==> src/rtl/disk_ctrl.sv <==
// rtl/disk_ctrl.sv - DMA word mover between a RAM transfer port and a disk request port.
// Define DISK_CTRL_CHECKSUM_EN to build the running word-sum checksum; otherwise checksum is tied to 0.
module disk_ctrl #(
  parameter int DATA_WIDTH = 16,
  parameter int ADDR_WIDTH = 16
) (
  input  logic                  clk,
  input  logic                  rst_n,
  input  logic                  start,
  input  logic                  dir,
  input  logic [ADDR_WIDTH-1:0] ram_base,
  input  logic [ADDR_WIDTH-1:0] disk_base,
  input  logic [ADDR_WIDTH-1:0] len,
  input  logic [DATA_WIDTH-1:0] q_t,
  output logic [ADDR_WIDTH-1:0] addr_t,
  output logic [DATA_WIDTH-1:0] data_t,
  output logic                  tr,
  output logic                  ldd,
  output logic [ADDR_WIDTH-1:0] disk_addr,
  output logic                  disk_rd,
  output logic                  disk_wr,
  output logic [DATA_WIDTH-1:0] disk_wdata,
  input  logic [DATA_WIDTH-1:0] disk_rdata,
  input  logic                  disk_ready,
  output logic                  busy,
  output logic                  done,
  output logic [DATA_WIDTH-1:0] checksum
);

  typedef enum logic [2:0] {IDLE, DRD, RWR, RRD, DWR, FIN} state_t;

  state_t                  state, state_nx;
  logic [ADDR_WIDTH-1:0]   ram_ptr, disk_ptr, cnt;
  logic [DATA_WIDTH-1:0]   word_buf;
  logic                    load, advance, cap_en;
  logic [DATA_WIDTH-1:0]   cap_data;

  always_ff @(posedge clk or negedge rst_n) begin
    if (!rst_n) state <= IDLE;
    else        state <= state_nx;
  end

  // All outputs decode from state, so reset forces every strobe low without waiting for a clock.
  always_comb begin
    state_nx   = state;
    load       = 1'b0;
    advance    = 1'b0;
    cap_en     = 1'b0;
    cap_data   = '0;
    addr_t     = '0;
    data_t     = '0;
    tr         = 1'b0;
    disk_addr  = '0;
    disk_rd    = 1'b0;
    disk_wr    = 1'b0;
    disk_wdata = '0;
    busy       = 1'b1;
    done       = 1'b0;
    case (state)
      IDLE: begin
        busy = 1'b0;
        if (start) begin
          load = 1'b1;
          if (len == '0) state_nx = FIN;
          else           state_nx = dir ? RRD : DRD;
        end
      end
      DRD: begin
        disk_rd   = 1'b1;
        disk_addr = disk_ptr;
        if (disk_ready) begin
          cap_en   = 1'b1;
          cap_data = disk_rdata;
          state_nx = RWR;
        end
      end
      RWR: begin
        tr      = 1'b1;
        addr_t  = ram_ptr;
        data_t  = word_buf;
        advance = 1'b1;
      end
      RRD: begin
        addr_t   = ram_ptr;
        cap_en   = 1'b1;
        cap_data = q_t;
        state_nx = DWR;
      end
      DWR: begin
        disk_wr    = 1'b1;
        disk_addr  = disk_ptr;
        disk_wdata = word_buf;
        if (disk_ready) advance = 1'b1;
      end
      FIN: begin
        done     = 1'b1;
        state_nx = IDLE;
      end
      default: state_nx = IDLE;
    endcase
    if (advance) begin
      if (cnt == ADDR_WIDTH'(1)) state_nx = FIN;
      else                       state_nx = (state == RWR) ? DRD : RRD;
    end
  end

  assign ldd = busy;

  always_ff @(posedge clk or negedge rst_n) begin
    if (!rst_n) begin
      ram_ptr  <= '0;
      disk_ptr <= '0;
      cnt      <= '0;
      word_buf <= '0;
    end else begin
      if (load) begin
        ram_ptr  <= ram_base;
        disk_ptr <= disk_base;
        cnt      <= len;
      end else if (advance) begin
        ram_ptr  <= ram_ptr + ADDR_WIDTH'(1);
        disk_ptr <= disk_ptr + ADDR_WIDTH'(1);
        cnt      <= cnt - ADDR_WIDTH'(1);
      end
      if (cap_en) word_buf <= cap_data;
    end
  end

`ifdef DISK_CTRL_CHECKSUM_EN
  logic [DATA_WIDTH-1:0] sum_q;

  always_ff @(posedge clk or negedge rst_n) begin
    if (!rst_n)      sum_q <= '0;
    else if (load)   sum_q <= '0;
    else if (cap_en) sum_q <= sum_q + cap_data;
  end

  assign checksum = sum_q;
`else
  assign checksum = '0;
`endif

endmodule

==> config.mk <==
export PLATFORM = ihp-sg13g2
export DESIGN_NAME = disk_ctrl
export DESIGN_NICKNAME = d
export VERILOG_FILES = /design/src/rtl/disk_ctrl.sv
export SDC_FILE = /design/constraint.sdc
export NUM_CORES = 1
export LEC_CHECK = 0
export BUFFER_PORTS_ARGS = -buffer_cell sg13g2_buf_2
export CAP_MARGIN = 20
export CELL_PAD_IN_SITES_DETAIL_PLACEMENT = 2
export CELL_PAD_IN_SITES_GLOBAL_PLACEMENT = 2
export CORE_MARGIN = 20
export CORE_UTILIZATION = 31
export CTS_BUF_LIST = sg13g2_buf_4 sg13g2_buf_8
export DETAILED_ROUTE_END_ITERATION = 10
export MAX_ROUTING_LAYER = Metal4
export PLACE_DENSITY = 0.87
export SETUP_SLACK_MARGIN = 0.15
export SLEW_MARGIN = 20
export SYNTH_ARGS = -nofsm -noshare
export SYNTH_HDL_FRONTEND = slang
export SYNTH_SLANG_ARGS = --single-unit
==> constraint.sdc <==
create_clock -name clk -period 1.5 [get_ports clk]
set_clock_uncertainty 0.15 [all_clocks]
set_input_delay 0.225 -clock clk [delete_from_list [all_inputs] [get_ports clk]]
set_output_delay 0.225 -clock clk [all_outputs]
set_load 0.005 [all_outputs]
==> ihp-sg13g2_excerpts/config.mk <==
# Excerpt of ihp-sg13g2/config.mk
# The design's config.mk overrides what is set with ?=.
export DONT_USE_CELLS += \
sg13g2_lgcp_1 \
sg13g2_sighold \
sg13g2_slgcp_1 \
sg13g2_dfrbp_2
export MIN_ROUTING_LAYER    ?= Metal2
export MAX_ROUTING_LAYER    ?= Metal5
==> ihp-sg13g2_excerpts/tech.lef <==
# Excerpt of ihp-sg13g2/lef/sg13g2_tech.lef
LAYER Metal2
  TYPE ROUTING ;
  DIRECTION VERTICAL ;
  PITCH 0.48 ;
  WIDTH 0.20 ;
END Metal2
LAYER Metal3
  TYPE ROUTING ;
  DIRECTION HORIZONTAL ;
  PITCH 0.42 ;
  WIDTH 0.20 ;
END Metal3
LAYER Metal4
  TYPE ROUTING ;
  DIRECTION VERTICAL ;
  PITCH 0.48 ;
  WIDTH 0.20 ;
END Metal4
LAYER Metal5
  TYPE ROUTING ;
  DIRECTION HORIZONTAL ;
  PITCH 0.42 ;
  WIDTH 0.20 ;
END Metal5
# Excerpt of ihp-sg13g2/lef/sg13g2_stdcell.lef
SITE CoreSite
  CLASS CORE ;
  SIZE 0.48 BY 3.78 ;
END CoreSite
==> ihp-sg13g2_excerpts/setRC.tcl <==
# Excerpt of ihp-sg13g2/setRC.tcl
# Resistance in kohm and capacitance in pF, per um of wire. Final timing uses extracted values instead.
set_layer_rc -layer Metal2 -resistance 2.53519E-03 -capacitance 1.69121E-04
set_layer_rc -layer Metal3 -resistance 1.54329E-03 -capacitance 1.82832E-04
set_layer_rc -layer Metal4 -resistance 6.31424E-04 -capacitance 1.66454E-04
set_layer_rc -layer Metal5 -resistance 6.84051E-04 -capacitance 8.57431E-05
set_wire_rc -signal -resistance 2.07259E-03 -capacitance 1.73072E-04
set_wire_rc -clock -resistance 2.48603E-03 -capacitance 1.44812E-04
==> ihp-sg13g2_excerpts/cells.lib <==
/* An excerpt, not the whole library; the values are those that the flow read. Cells: for some kinds
   of gate, the type with the most instances after synthesis of run 1. It also covers part of the
   worst setup path after synthesis of run 1. Some of that path's arcs have their delay table, with
   only the index points near the path's slews and loads. Of an arc's conditions, only those that
   set its delay on the path are kept. Other cells, attributes and tables are omitted. */
/* ihp-sg13g2/lib/sg13g2_stdcell_typ_1p20V_25C.lib */
library (sg13g2_stdcell_typ_1p20V_25C) {
  delay_model : table_lookup;
  capacitive_load_unit (1,pf);
  leakage_power_unit : "1pW";
  time_unit : "1ns";
  voltage_unit : "1V";
  input_threshold_pct_fall : 50;
  input_threshold_pct_rise : 50;
  nom_temperature : 25;
  nom_voltage : 1.2;
  output_threshold_pct_fall : 50;
  output_threshold_pct_rise : 50;
  slew_lower_threshold_pct_fall : 20;
  slew_lower_threshold_pct_rise : 20;
  slew_upper_threshold_pct_fall : 80;
  slew_upper_threshold_pct_rise : 80;
  operating_conditions (sg13g2_stdcell_typ_1p20V_25C) {
    process : 1;
    temperature : 25;
    voltage : 1.2;
  }
  lu_table_template (TIMING_DELAY_7x7ds1) {
    variable_1 : input_net_transition;
    variable_2 : total_output_net_capacitance;
  }
  cell (sg13g2_a21oi_2) {
    area : 14.5152;
    pin (Y) {
      direction : "output";
      function : "!((A1*A2)+B1)";
      timing () {
        related_pin : "A2";
        timing_sense : negative_unate;
        timing_type : combinational;
        cell_rise (TIMING_DELAY_7x7ds1) {
          index_1 ("0.0966, 0.174");
          index_2 ("0.001, 0.0468");
          values ( \
            "0.0785486, 0.218856", \
            "0.0945351, 0.246691" \
          );
        }
      }
    }
    pin (A1) {
      direction : "input";
      capacitance : 0.00581304;
    }
    pin (A2) {
      direction : "input";
      capacitance : 0.00608028;
    }
    pin (B1) {
      direction : "input";
      capacitance : 0.00564011;
    }
  }
  cell (sg13g2_and2_1) {
    area : 9.072;
    cell_leakage_power : 137.61;
    pin (X) {
      direction : "output";
      function : "(A*B)";
    }
    pin (A) {
      direction : "input";
      capacitance : 0.00254256;
    }
    pin (B) {
      direction : "input";
      capacitance : 0.00253612;
    }
  }
  cell (sg13g2_buf_1) {
    area : 7.2576;
    cell_leakage_power : 110.317;
    pin (X) {
      direction : "output";
      function : "A";
    }
    pin (A) {
      direction : "input";
      capacitance : 0.00226339;
    }
  }
  cell (sg13g2_buf_8) {
    area : 23.5872;
    pin (X) {
      direction : "output";
      function : "A";
      timing () {
        related_pin : "A";
        timing_sense : positive_unate;
        timing_type : combinational;
        cell_rise (TIMING_DELAY_7x7ds1) {
          index_1 ("0.0966, 0.174");
          index_2 ("0.001, 0.1872, 0.312");
          values ( \
            "0.0936785, 0.167695, 0.211413", \
            "0.118276, 0.194256, 0.23788" \
          );
        }
      }
    }
    pin (A) {
      direction : "input";
      capacitance : 0.00856578;
    }
  }
  cell (sg13g2_dfrbpq_1) {
    area : 48.9888;
    cell_leakage_power : 510.516;
    pin (Q) {
      direction : "output";
      function : "IQ";
    }
    pin (CLK) {
      direction : "input";
      capacitance : 0.00276968;
    }
    pin (D) {
      direction : "input";
      capacitance : 0.00141962;
    }
    pin (RESET_B) {
      direction : "input";
      capacitance : 0.00508666;
    }
    ff (IQ,IQN) {
      clear : "RESET_B'";
      clocked_on : "CLK";
      next_state : "D";
    }
  }
  cell (sg13g2_nand2_1) {
    area : 7.2576;
    cell_leakage_power : 81.2456;
    pin (Y) {
      direction : "output";
      function : "!(A*B)";
    }
    pin (A) {
      direction : "input";
      capacitance : 0.00288593;
    }
    pin (B) {
      direction : "input";
      capacitance : 0.00297812;
    }
  }
  cell (sg13g2_nand4_1) {
    area : 10.8864;
    pin (Y) {
      direction : "output";
      function : "!(A*B*C*D)";
      timing () {
        related_pin : "A";
        timing_sense : negative_unate;
        timing_type : combinational;
        cell_fall (TIMING_DELAY_7x7ds1) {
          index_1 ("0.0186, 0.0966, 0.174");
          index_2 ("0.001, 0.0234, 0.039");
          values ( \
            "0.0571422, 0.23621, 0.358715", \
            "0.0832838, 0.269501, 0.392465", \
            "0.101703, 0.302745, 0.426483" \
          );
        }
      }
    }
    pin (A) {
      direction : "input";
      capacitance : 0.00287103;
    }
    pin (B) {
      direction : "input";
      capacitance : 0.00301034;
    }
    pin (C) {
      direction : "input";
      capacitance : 0.00302907;
    }
    pin (D) {
      direction : "input";
      capacitance : 0.00299934;
    }
  }
  cell (sg13g2_o21ai_1) {
    area : 9.072;
    cell_leakage_power : 126.64;
    pin (Y) {
      direction : "output";
      function : "!((A1+A2)*B1)";
      timing () {
        related_pin : "A2";
        timing_sense : negative_unate;
        timing_type : combinational;
        cell_rise (TIMING_DELAY_7x7ds1) {
          index_1 ("0.0186, 0.0966");
          index_2 ("0.001, 0.0234, 0.039");
          values ( \
            "0.0584838, 0.216364, 0.323736", \
            "0.0878974, 0.251992, 0.359716" \
          );
        }
      }
    }
    pin (A1) {
      direction : "input";
      capacitance : 0.00337155;
    }
    pin (A2) {
      direction : "input";
      capacitance : 0.0033406;
    }
    pin (B1) {
      direction : "input";
      capacitance : 0.00320963;
    }
  }
  cell (sg13g2_xor2_1) {
    area : 14.5152;
    pin (X) {
      direction : "output";
      function : "(A^B)";
      timing () {
        related_pin : "B";
        timing_sense : positive_unate;
        timing_type : combinational;
        when : "!A";
        cell_fall (TIMING_DELAY_7x7ds1) {
          index_1 ("0.0966, 0.174");
          index_2 ("0.001, 0.0234, 0.039");
          values ( \
            "0.112178, 0.174534, 0.210026", \
            "0.133433, 0.197358, 0.233275" \
          );
        }
      }
    }
    pin (A) {
      direction : "input";
      capacitance : 0.00574527;
    }
    pin (B) {
      direction : "input";
      capacitance : 0.00513561;
    }
  }
}
Word level (Yosys, flattened, before mapping)
Cells that the tools add are included.
{"block": "classes", "addsub": 3, "n_eq_ne": 9, "n_mux": 30, "n_reduce_logical": 7}
{"op": "16-bit two-way mux", "n": 11}
{"op": "16-bit by 1-bit adder with 16-bit output (second input constant)", "n": 2}
{"op": "16-bit case mux with 2 select lines", "n": 1}
{"op": "16-bit by 1-bit == test with 1-bit output (second input constant)", "n": 1}
{"op": "16-bit logical NOT", "n": 1}
{"op": "16-bit by 1-bit subtractor with 16-bit output (second input constant)", "n": 1}
{"op": "3-bit two-way mux", "n": 5}
{"op": "3-bit case mux with 4 select lines", "n": 1}
{"op": "1-bit two-way mux", "n": 8}
{"op": "3-bit by 2-bit == test with 1-bit output (second input constant)", "n": 2}
{"op": "3-bit == test (second input constant)", "n": 2}
{"op": "3-bit != test (second input constant)", "n": 2}
{"op": "2-bit OR reduction", "n": 3}
{"op": "2-bit two-way mux", "n": 2}
{"op": "1-bit case mux with 2 select lines", "n": 2}
{"op": "3-bit by 1-bit == test with 1-bit output (second input constant)", "n": 1}
{"op": "3-bit logical NOT", "n": 1}
{"op": "3-bit AND reduction", "n": 1}
{"op": "2-bit by 1-bit != test with 1-bit output (second input constant)", "n": 1}
{"op": "2-bit nonzero test", "n": 1}
{"block": "word_totals", "register_bits": 67, "input_bits": 85, "output_inout_bits": 86}

Logic depth before layout (Yosys ltp)
Gate-level depths: netlist of run 1.
{"block": "depth", "word_depth": 5, "depth_mapped": 9, "ltp_nobuf": 5}

Worst setup path after synthesis of run 1
No wires, ideal clock.
{"block": "synth_path", "path_type": "in2reg", "from": "input port disk_ready", "to": "register cnt[13]", "t_arrival_ns": 1.015, "t_required_ns": 1.222, "path_slack_ns": 0.208, "path_stages": 7, "n_path_buf": 2, "path_cell_list": "buf_4 > nand3b_1 > a21oi_2 > buf_8 > nand4_1 > xor2_1 > o21ai_1"}
{"block": "synth_via", "elab_chain_len": 3}
{"element": "start, declared", "line_no": "24", "source": "input logic disk_ready,"}
{"element": "1-bit two-way mux", "line_no": "93", "source": "if (disk_ready) advance = 1'b1;"}
{"element": "1-bit case mux with 2 select lines", "line_no": "59", "source": "case (state)"}
{"element": "2-bit nonzero test (no source line)"}
{"element": "end signal, assigned", "line_no": "119", "source": "cnt <= len;"}
{"element": "end signal, assigned", "line_no": "123", "source": "cnt <= cnt - ADDR_WIDTH'(1);"}
{"element": "end, declared", "line_no": "33", "source": "logic [ADDR_WIDTH-1:0] ram_ptr, disk_ptr, cnt;"}
Every way passes these cells.
A chain may end at the register's enable or synchronous reset.

Final worst setup path of run 1
{"block": "layout_path", "from": "register state[1]", "to": "register cnt[14]"}
{"block": "layout_via", "elab_chain_len": 3, "elab_cells_between_ends": 7, "classes_between": "2 x eq/ne; 3 x mux; 2 x reduce/logical"}
{"element": "start, declared", "line_no": "32", "source": "state_t state, state_nx;"}
{"element": "start signal, assigned", "line_no": "40", "source": "else state <= state_nx;"}
{"element": "3-bit == test (tied with other cells)", "line_no": "59"}
{"element": "1-bit case mux with 2 select lines / 1-bit two-way mux (equally long branches)", "line_no": "59"}
{"element": "2-bit nonzero test (no source line) / 16-bit two-way mux (equally long branches)"}
Parallel ways exist; a longest one is shown, timed or not.

The excerpt's cells in the synthesized netlist of run 1
{"cell": "nand2_1", "n": 74, "area_um2": 537.1}
{"cell": "and2_1", "n": 72, "area_um2": 653.2}
{"cell": "dfrbpq_1", "n": 67, "area_um2": 3282.2}
{"cell": "o21ai_1", "n": 41, "area_um2": 372.0}
{"cell": "buf_1", "n": 32, "area_um2": 232.2}
{"cell": "nand4_1", "n": 15, "area_um2": 163.3}
{"cell": "xor2_1", "n": 8, "area_um2": 116.1}
{"cell": "buf_8", "n": 4, "area_um2": 94.3}
{"cell": "a21oi_2", "n": 1, "area_um2": 14.5}
{"cell": "other types (25)", "n": 222, "area_um2": 2181.8}
{"cell": "total", "n": 536, "area_um2": 7646.8}

Slew, load and delay along the worst setup path after synthesis of run 1
No wires, ideal clock.
{"block": "synth_path_start", "path_type": "in2reg", "port_arrival_ns": 0.2250}
{"cell": "buf_4", "arc": "A -> X", "edge_in_out": "rise -> rise", "input_transition_ns": 0.0000, "fanout": 7, "load_cap_pF": 0.0199, "cell_delay_ns": 0.0763}
{"cell": "nand3b_1", "arc": "C -> Y", "edge_in_out": "rise -> fall", "input_transition_ns": 0.0364, "fanout": 2, "load_cap_pF": 0.0088, "cell_delay_ns": 0.1135}
{"cell": "a21oi_2", "arc": "A2 -> Y", "edge_in_out": "fall -> rise", "input_transition_ns": 0.0992, "fanout": 6, "load_cap_pF": 0.0270, "cell_delay_ns": 0.1590}
{"cell": "buf_8", "arc": "A -> X", "edge_in_out": "rise -> rise", "input_transition_ns": 0.1440, "fanout": 10, "load_cap_pF": 0.0295, "cell_delay_ns": 0.1202}
{"cell": "nand4_1", "arc": "A -> Y", "edge_in_out": "rise -> fall", "input_transition_ns": 0.0338, "fanout": 2, "load_cap_pF": 0.0079, "cell_delay_ns": 0.1178}
{"cell": "xor2_1", "arc": "B -> X", "edge_in_out": "fall -> fall", "input_transition_ns": 0.1260, "fanout": 1, "load_cap_pF": 0.0032, "cell_delay_ns": 0.1263}
{"cell": "o21ai_1", "arc": "A2 -> Y", "edge_in_out": "fall -> rise", "input_transition_ns": 0.0584, "fanout": 1, "load_cap_pF": 0.0014, "cell_delay_ns": 0.0764}
{"block": "synth_capture", "t_arrival_ns": 1.0146, "t_required_ns": 1.2222, "path_slack_ns": 0.2076}

==> results of run 1 <==
state kept, by name, summed over array words and instances, names as in the netlist:
register and flops:
cnt 16, disk_ptr 16, ram_ptr 16, word_buf 16, state 3
layout make-up:
cell class                      count  share of cell area [%]
Multi-Input combinational cell    395                    35.0
Sequential cell                    67                    29.4
Timing Repair Buffer              299                    29.4
Clock buffer                       17                    3.58
Tie cell                           16                    1.04
Inverter                           18                   0.922
Clock inverter                     13                   0.631
worst max path at each step:
stage / start / endpoint / slack [ns] / cells after the start
2_1_floorplan: disk_ready / cnt[13]$_DFFE_PN0P_ / 0.21 / 7
3_3_place_gp: disk_ready / cnt[5]$_DFFE_PN0P_ / 0.1 / 8
3_5_place_dp: state[1]$_DFFE_PN0P_ / disk_ptr[13]$_DFFE_PN0P_ / -0.01 / 7
4_1_cts: state[2]$_DFFE_PN0P_ / disk_addr[7] / 0.005 / 6
5_1_grt: state[1]$_DFFE_PN0P_ / cnt[13]$_DFFE_PN0P_ / -0.18 / 8
6_report: state[1]$_DFFE_PN0P_ / cnt[14]$_DFFE_PN0P_ / -0.12 / 10
timing repair:
item                                    in CTS  in global routing
hold endpoints to repair                     5                  2
endpoints found under the setup margin     114                125
pin swaps                                   22                 43
hold buffers                                 5                  2
setup buffers                               39                 24
gates resized for setup                     83                 76
cell usage in the layout, fill, tap and decap left out, types with 6 or more instances in the layout:
cell / instances
dlygate4sd3_1: 7
buf_4: 9
nand2b_1: 9
inv_1: 28
and2_1: 67
nor2_1: 16
dfrbpq_2: 8
a22oi_1: 25
tielo: 16
nand3_1: 44
nand2_1: 65
nor2_2: 16
a21oi_1: 7
o21ai_1: 41
buf_16: 6
a21oi_2: 12
xor2_1: 8
nand4_1: 15
nor4_1: 6
a21o_1: 6
buf_1: 69
buf_2: 181
buf_8: 44
nand2_2: 9
dfrbpq_1: 59
worst max-delay path: cells and delay by family, from the launching register on:
family,cells,cell delay [ns]
DFF,1,0.22
AOI/OAI and AO/OA,1,0.16
and+or+nand+nor,4,0.49
buffers and inverters,5,0.47
power by group through the flow:
stage,registers [µW],clock network [µW],logic (µW)
2_1_floorplan,3930,0,2120
3_3_place_gp,4090,0,3230
3_5_place_dp,4150,0,3420
4_1_cts,4150,1430,4310
5_1_grt,4320,1550,5570
6_report,4250,1460,5200
kinds of logic (layout without fill, tap and decap cells):
kind of cell / count (synthesis) / count (layout) / share of synthesized area, %
and+or+nand+nor: 284 / 284 / 33.2
AOI/OAI and AO/OA: 97 / 97 / 12.8
buffers and inverters: 73 / 347 / 8.16
DFF: 67 / 67 / 42.9
xor gates and xnor gates: 11 / 11 / 2.09
muxes: 3 / 3 / 0.712
other: 1 / 16 / 0.0949
metrics by stage:
step	utilization (%)	total power [µW]	area [µm²]	setup TNS, ns	std cells
2_1_floorplan	-	6050	7760	0	551
3_3_place_gp	39.3	7320	9300	0	725
3_5_place_dp	39.3	7570	9300	-0.0251	725
4_1_cts	44.9	9890	10600	0	799
5_1_grt	47.4	11400	11200	-7.50	825
6_report	47.4	10900	11200	-0.873	825
layer usage:
layer   up-vias  track usage, %  part of all wire [%]
Metal1     2419               -                     -
Metal2     2641            25.5                    54
Metal3      181            14.6                    42
Metal4        0           0.456                   4.8
Metal5        -               -                     0
==> metrics.yaml, run 1 <==
floorplan:
  die_y_um: 197
  die_w_um: 197
  tapCellCount: 0
  core_um2: 23700
  rows: 40
  dieArea_um2: 38800
  ios: 171
  start_util_pct: 32.3
pwr:
  p_sw_uw: 3820
  p_per_area_nw_per_um2: 973
  power_frac_clock_pct: 13.4
  p_seq_share_pct: 38.9
  vdd_ir_drop_max_v: 0.0156
  switching_share_pct: 35.0
  combPwrFrac_pct: 47.7
  p_leak_uw: 0.843
  p_int_uw: 7090
timing:
  rsz0062_at_grt: "true"
  drv_fanout: 1
  relSlewSlack_pct: 89.3
  final_max_slew_viol_count: 0
  worstMarginPinSlew_ns: 0.269
  finalCritPeriodShare_pct: 108
  fin_ws_ns: -0.119
  min_period_ns: 1.62
  finalHoldViolations: 0
  hold_slack_ns: 0.0182
  max_freq_mhz: 617
  finalSetupViolCount: 37
synth:
  synth_top_area_cell: "dfrbpq_1"
  syn_inst: 536
  yosys_most_used_dff: "dfrbpq_1"
  synth.avg_cell_area_um2: 14.3
  yosysWarningCount: 1
  synth_most_common_cell: "nand2_1"
  synthTopCellsByCount: "nand2_1 (74), and2_1 (72), dfrbpq_1 (67)"
  synth.yosys.seq_area_share_pct: 42.9
  ys_top_cells_by_area: "dfrbpq_1 (43%), and2_1 (8.5%), nand2_1 (7.0%)"
  synthDistinctLibCells: 34
  synth_area_um2: 7650
  synth_top_cell_area_share_pct: 42.9
  ys_ff_latch: 67
critical_path:
  criticalPathCategory: "flop to flop"
  rrSetupSlack_ns: -0.12
  critical_path.cell_chain: "buf_1 -> nand3b_1 -> a21oi_2 -> buf_2 -> buf_8 -> buf_16 -> nand4_1 -> buf_1 -> nand3_1 -> nand2b_1"
  worstReg2RegStart: "state[1]$_DFFE_PN0P_"
  critical-path-slowest-cell: "dfrbpq_2"
  path_max_fanout: 6
  r2r_end: "cnt[14]$_DFFE_PN0P_"
  worstPathArrival_ns: 1.57
  ff2ff_path_depth: 10
  required_ns: 1.45
  cp-end-kind: "flop"
  start_kind: "flop"
  critPathMostFrequentCell: "buf_1"
  slowest_delay_ns: 0.22
drt:
  wirelength_mm: 32.0
  wl_metal4_mm: 1.53
  dr.pass1.iters: 4
  wirelength_metal2_mm: 17.2
  routedWlPerCell_um: 38.8
  ant_nets: 0
  drtIter0Drc: 344
  wl_metal3_mm: 13.3
  drc: 0
  vias_per_cell: 6.35
  vias: 5241
hold_path:
  worstHoldPathType: "input pin to flop"
  hold_end: "ram_ptr[12]$_DFFE_PN0P_"
  worstHoldStart: "ram_base[12]"
  min_path_cells: 3
finish:
  seq_area_um2: 3300
  multi_input_area_um2: 3930
  antenna_cells: 0
  drive_gt1_share_pct: 37.1
  syn_to_final_growth_pct: 46.6
  nFillCells: 1585
  final_nets: 899
status:
  violations: "max-fanout violations, negative setup slack"
  status: "complete, but fails checks"
grt:
  grt_pass1_wl_mm: 42.9
  antenna_found_initial: 0
  grt-ovfl-total: 0
  grt_pass1_vias: 5438
  grt_max_degree: 17
  grtUsageTotal_pct: 13.6
clock_network:
  clk_latency_ns: 0.24
  h-tree-depth: 4
  clock-sinks: 67
  cts_tree: "done"
  cts_buffer_depth: 2
  cts_buffers: 17
  cts.reportedPaths.clkPinSlew_ns: 0.04
  root_buffer: "buf_8"
flow_run:
  maxCapViolCount: 0
placement:
  io_buffers: 154
  dp_slack_ns: -0.0143
  gp_congestion: 0.740
  dp_hpwl_mm: 20.0
Power figures use the tool's default switching activity.
==> inputs of run 2 (changes only) <==
Settings changed: CORE_UTILIZATION 31 to 34, PLACE_DENSITY 0.87 to 0.94, SETUP_SLACK_MARGIN 0.15 to default.
Clock period 1.5 ns to 1.9 ns, I/O delays scaled along.
==> metrics.yaml, run 2 (synthesis results as in run 1) <==
hold_path:
  min_path_cells: 3  # unchanged
  worstHoldPathType: "input pin to flop"
  worstHoldStart: "disk_base[10]"
critical_path:
  worstPathArrival_ns: 1.32  # -0.25 ns
  required_ns: 1.46  # about the same
  path_max_fanout: 8  # +2
  slowest_delay_ns: 0.27  # +0.05 ns
  crit_family: "simple AND/OR/NAND/NOR gates"
  cp-end-kind: "output port"
  cp-startpoint: "state[0]$_DFFE_PN0P_"
  critPathBufInv: 3  # -2
  start_kind: "flop"
  ff2ff_path_depth: 7  # -3
  critical-path-slowest-cell: "dfrbpq_1"
  cp.depth: 6  # -4
  critical_path.cell_chain: "buf_1 -> and2_1 -> or2_1 -> buf_2 -> and2_1 -> buf_2"
  worstReg2RegStart: "state[1]$_DFFE_PN0P_"
  criticalPathCategory: "flop to output port"
floorplan:
  die_y_um: 190  # -3.6%
  core_um2: 21500  # -9.1%
  die_w_um: 190  # -3.6%
  dieArea_um2: 36100  # -7.1%
  start_util_pct: 35.6  # +3.2 points
  rows: 38  # -5.0%
  tapCellCount: 0  # unchanged
  ios: 171  # unchanged
finish:
  syn_to_final_growth_pct: 24.6
  drive_gt1_share_pct: 25.1  # -12 points
  utilization_pct: 44.3  # -3.1 points
  antenna_cells: 0  # unchanged
  seq_area_um2: 3280  # -0.44%
  multi_input_area_um2: 3730  # -4.9%
  final_nets: 812  # -9.7%
  nFillCells: 1496  # -5.6%
  final_common_cell: "buf_2"
  final_cell_mix: "buf_2 (160), nand2_1 (74), and2_1 (72)"
timing:
  rsz0062_at_grt: "false"
  finalHoldViolations: 0  # unchanged
  max_freq_mhz: 570
  min_period_ns: 1.75
  hold_slack_ns: 0.0733  # +0.0552 ns
  final_max_slew_viol_count: 0  # unchanged
  setup_tns_ns: 0  # +0.873 ns
  relSlewSlack_pct: 88.1  # -1.2 points
  worstMarginPinSlew_ns: 0.298  # +0.0294 ns
  finalCritPeriodShare_pct: 92.3
  drv_fanout: 1  # unchanged
  finalSetupViolCount: 0  # -100%
pwr:
  p_per_area_nw_per_um2: 724  # -26%
  vdd_ir_drop_max_v: 0.00949  # -39%
  p_leak_uw: 0.776  # -8.0%
  switching_share_pct: 33.7  # -1.3 points
  p_seq_share_pct: 47.8  # +8.9 points
  p_int_uw: 4570  # -36%
  power_frac_clock_pct: 15.8  # +2.4 points
  p_sw_uw: 2320  # -39%
  combPwrFrac_pct: 36.4  # -11 points
placement:
  gp_congestion: 0.761  # +2.9%
  dp_hpwl_mm: 19.8  # -1.2%
  io_buffers: 154  # unchanged
drt:
  wl_metal4_um: 412  # -73%
  top_layer_used: "Metal4"
  vias_per_cell: 6.01  # -5.4%
  wl_metal3_mm: 11.2  # -16%
  wirelength_metal2_mm: 12.4  # -28%
  dr.pass1.iters: 4  # unchanged
  vias: 4433  # -15%
  drtIter0Drc: 235  # -32%
  routedWlPerCell_um: 32.5  # -16%
  wirelength_mm: 24.0  # -25%
  drc: 0  # unchanged
  ant_nets: 0  # unchanged
grt:
  antenna_found_initial: 0  # unchanged
  grt-ovfl-total: 0  # unchanged
  grt_pass1_vias: 4963  # -8.7%
  grt_max_degree: 17  # unchanged
  grt_pass1_wl_mm: 36.4  # -15%
  grtUsageTotal_pct: 12.3  # -1.4 points
clock_network:
  postCtsSetupBuffers: 0  # -100%
  cts_buffers: 17  # unchanged
  cts_buffer_depth: 2  # unchanged
  cts_hold_buf: 0  # -5
  ctsResizeCount: 0  # -100%
  clock-sinks: 67  # unchanged
  clk_latency_ns: 0.23  # about the same
  cts.reportedPaths.clkPinSlew_ns: 0.03  # about the same
  cts_tree: "done"
  root_buffer: "buf_8"
  h-tree-depth: 4  # unchanged
status:
  violations: "max-fanout violations"
  status: "complete, but fails checks"
flow_run:
  maxCapViolCount: 0  # unchanged
run 2: area by class of cell:
class	instances	share of cell area, %
timing repair buffer	212	19.2
clock inverter	13	0.742
clock buffer	17	4.21
tie	16	1.22
inverter	18	1.03
sequential	67	34.4
multi-input combinational	395	39.2
run 2: metal layers:
metal   global-route usage, %  vias up
Metal3                   14.3       64
Metal5                      -        -
Metal2                   21.7     2117
Metal4                  0.111        0
Metal1                      -     2252
run 2: final timing paths:
kind                                                  to  slack (ns)
worst max register to register   disk_ptr[5]$_DFFE_PN0P_        0.22
worst min register to register  word_buf[15]$_DFFE_PN0P_        0.15
max in group asynchronous             cnt[4]$_DFFE_PN0P_        0.88
worst min-delay path            disk_ptr[10]$_DFFE_PN0P_        0.07
worst max-delay path                        disk_addr[5]        0.15
min in group asynchronous         ram_ptr[6]$_DFFE_PN0P_        0.15
run 2: metrics by stage:
step	instance area [µm²]	setup slack (ns)	cells	power, µW
after global placement	9060	0.302	708	5600
after CTS	9530	0.0669	738	6930
after global routing	9530	0.00594	738	7350
after floorplan	7760	0.548	551	4770
final	9530	0.147	738	6900
after detailed placement	9060	0.212	708	5800
run 2: power by group through the flow:
stage / registers, µW / clock network [µW] / logic (µW)
finish: 3300 / 1090 / 2510
global route: 3380 / 1170 / 2800
CTS: 3300 / 1110 / 2520
detailed placement: 3310 / 0 / 2490
global placement: 3250 / 0 / 2350
floorplan: 3100 / 0 / 1670
run 2: tightest hold or removal path: stages:
cell	delay [ns]
buf_2	0.06
nand2_1	0.03
o21ai_1	0.04
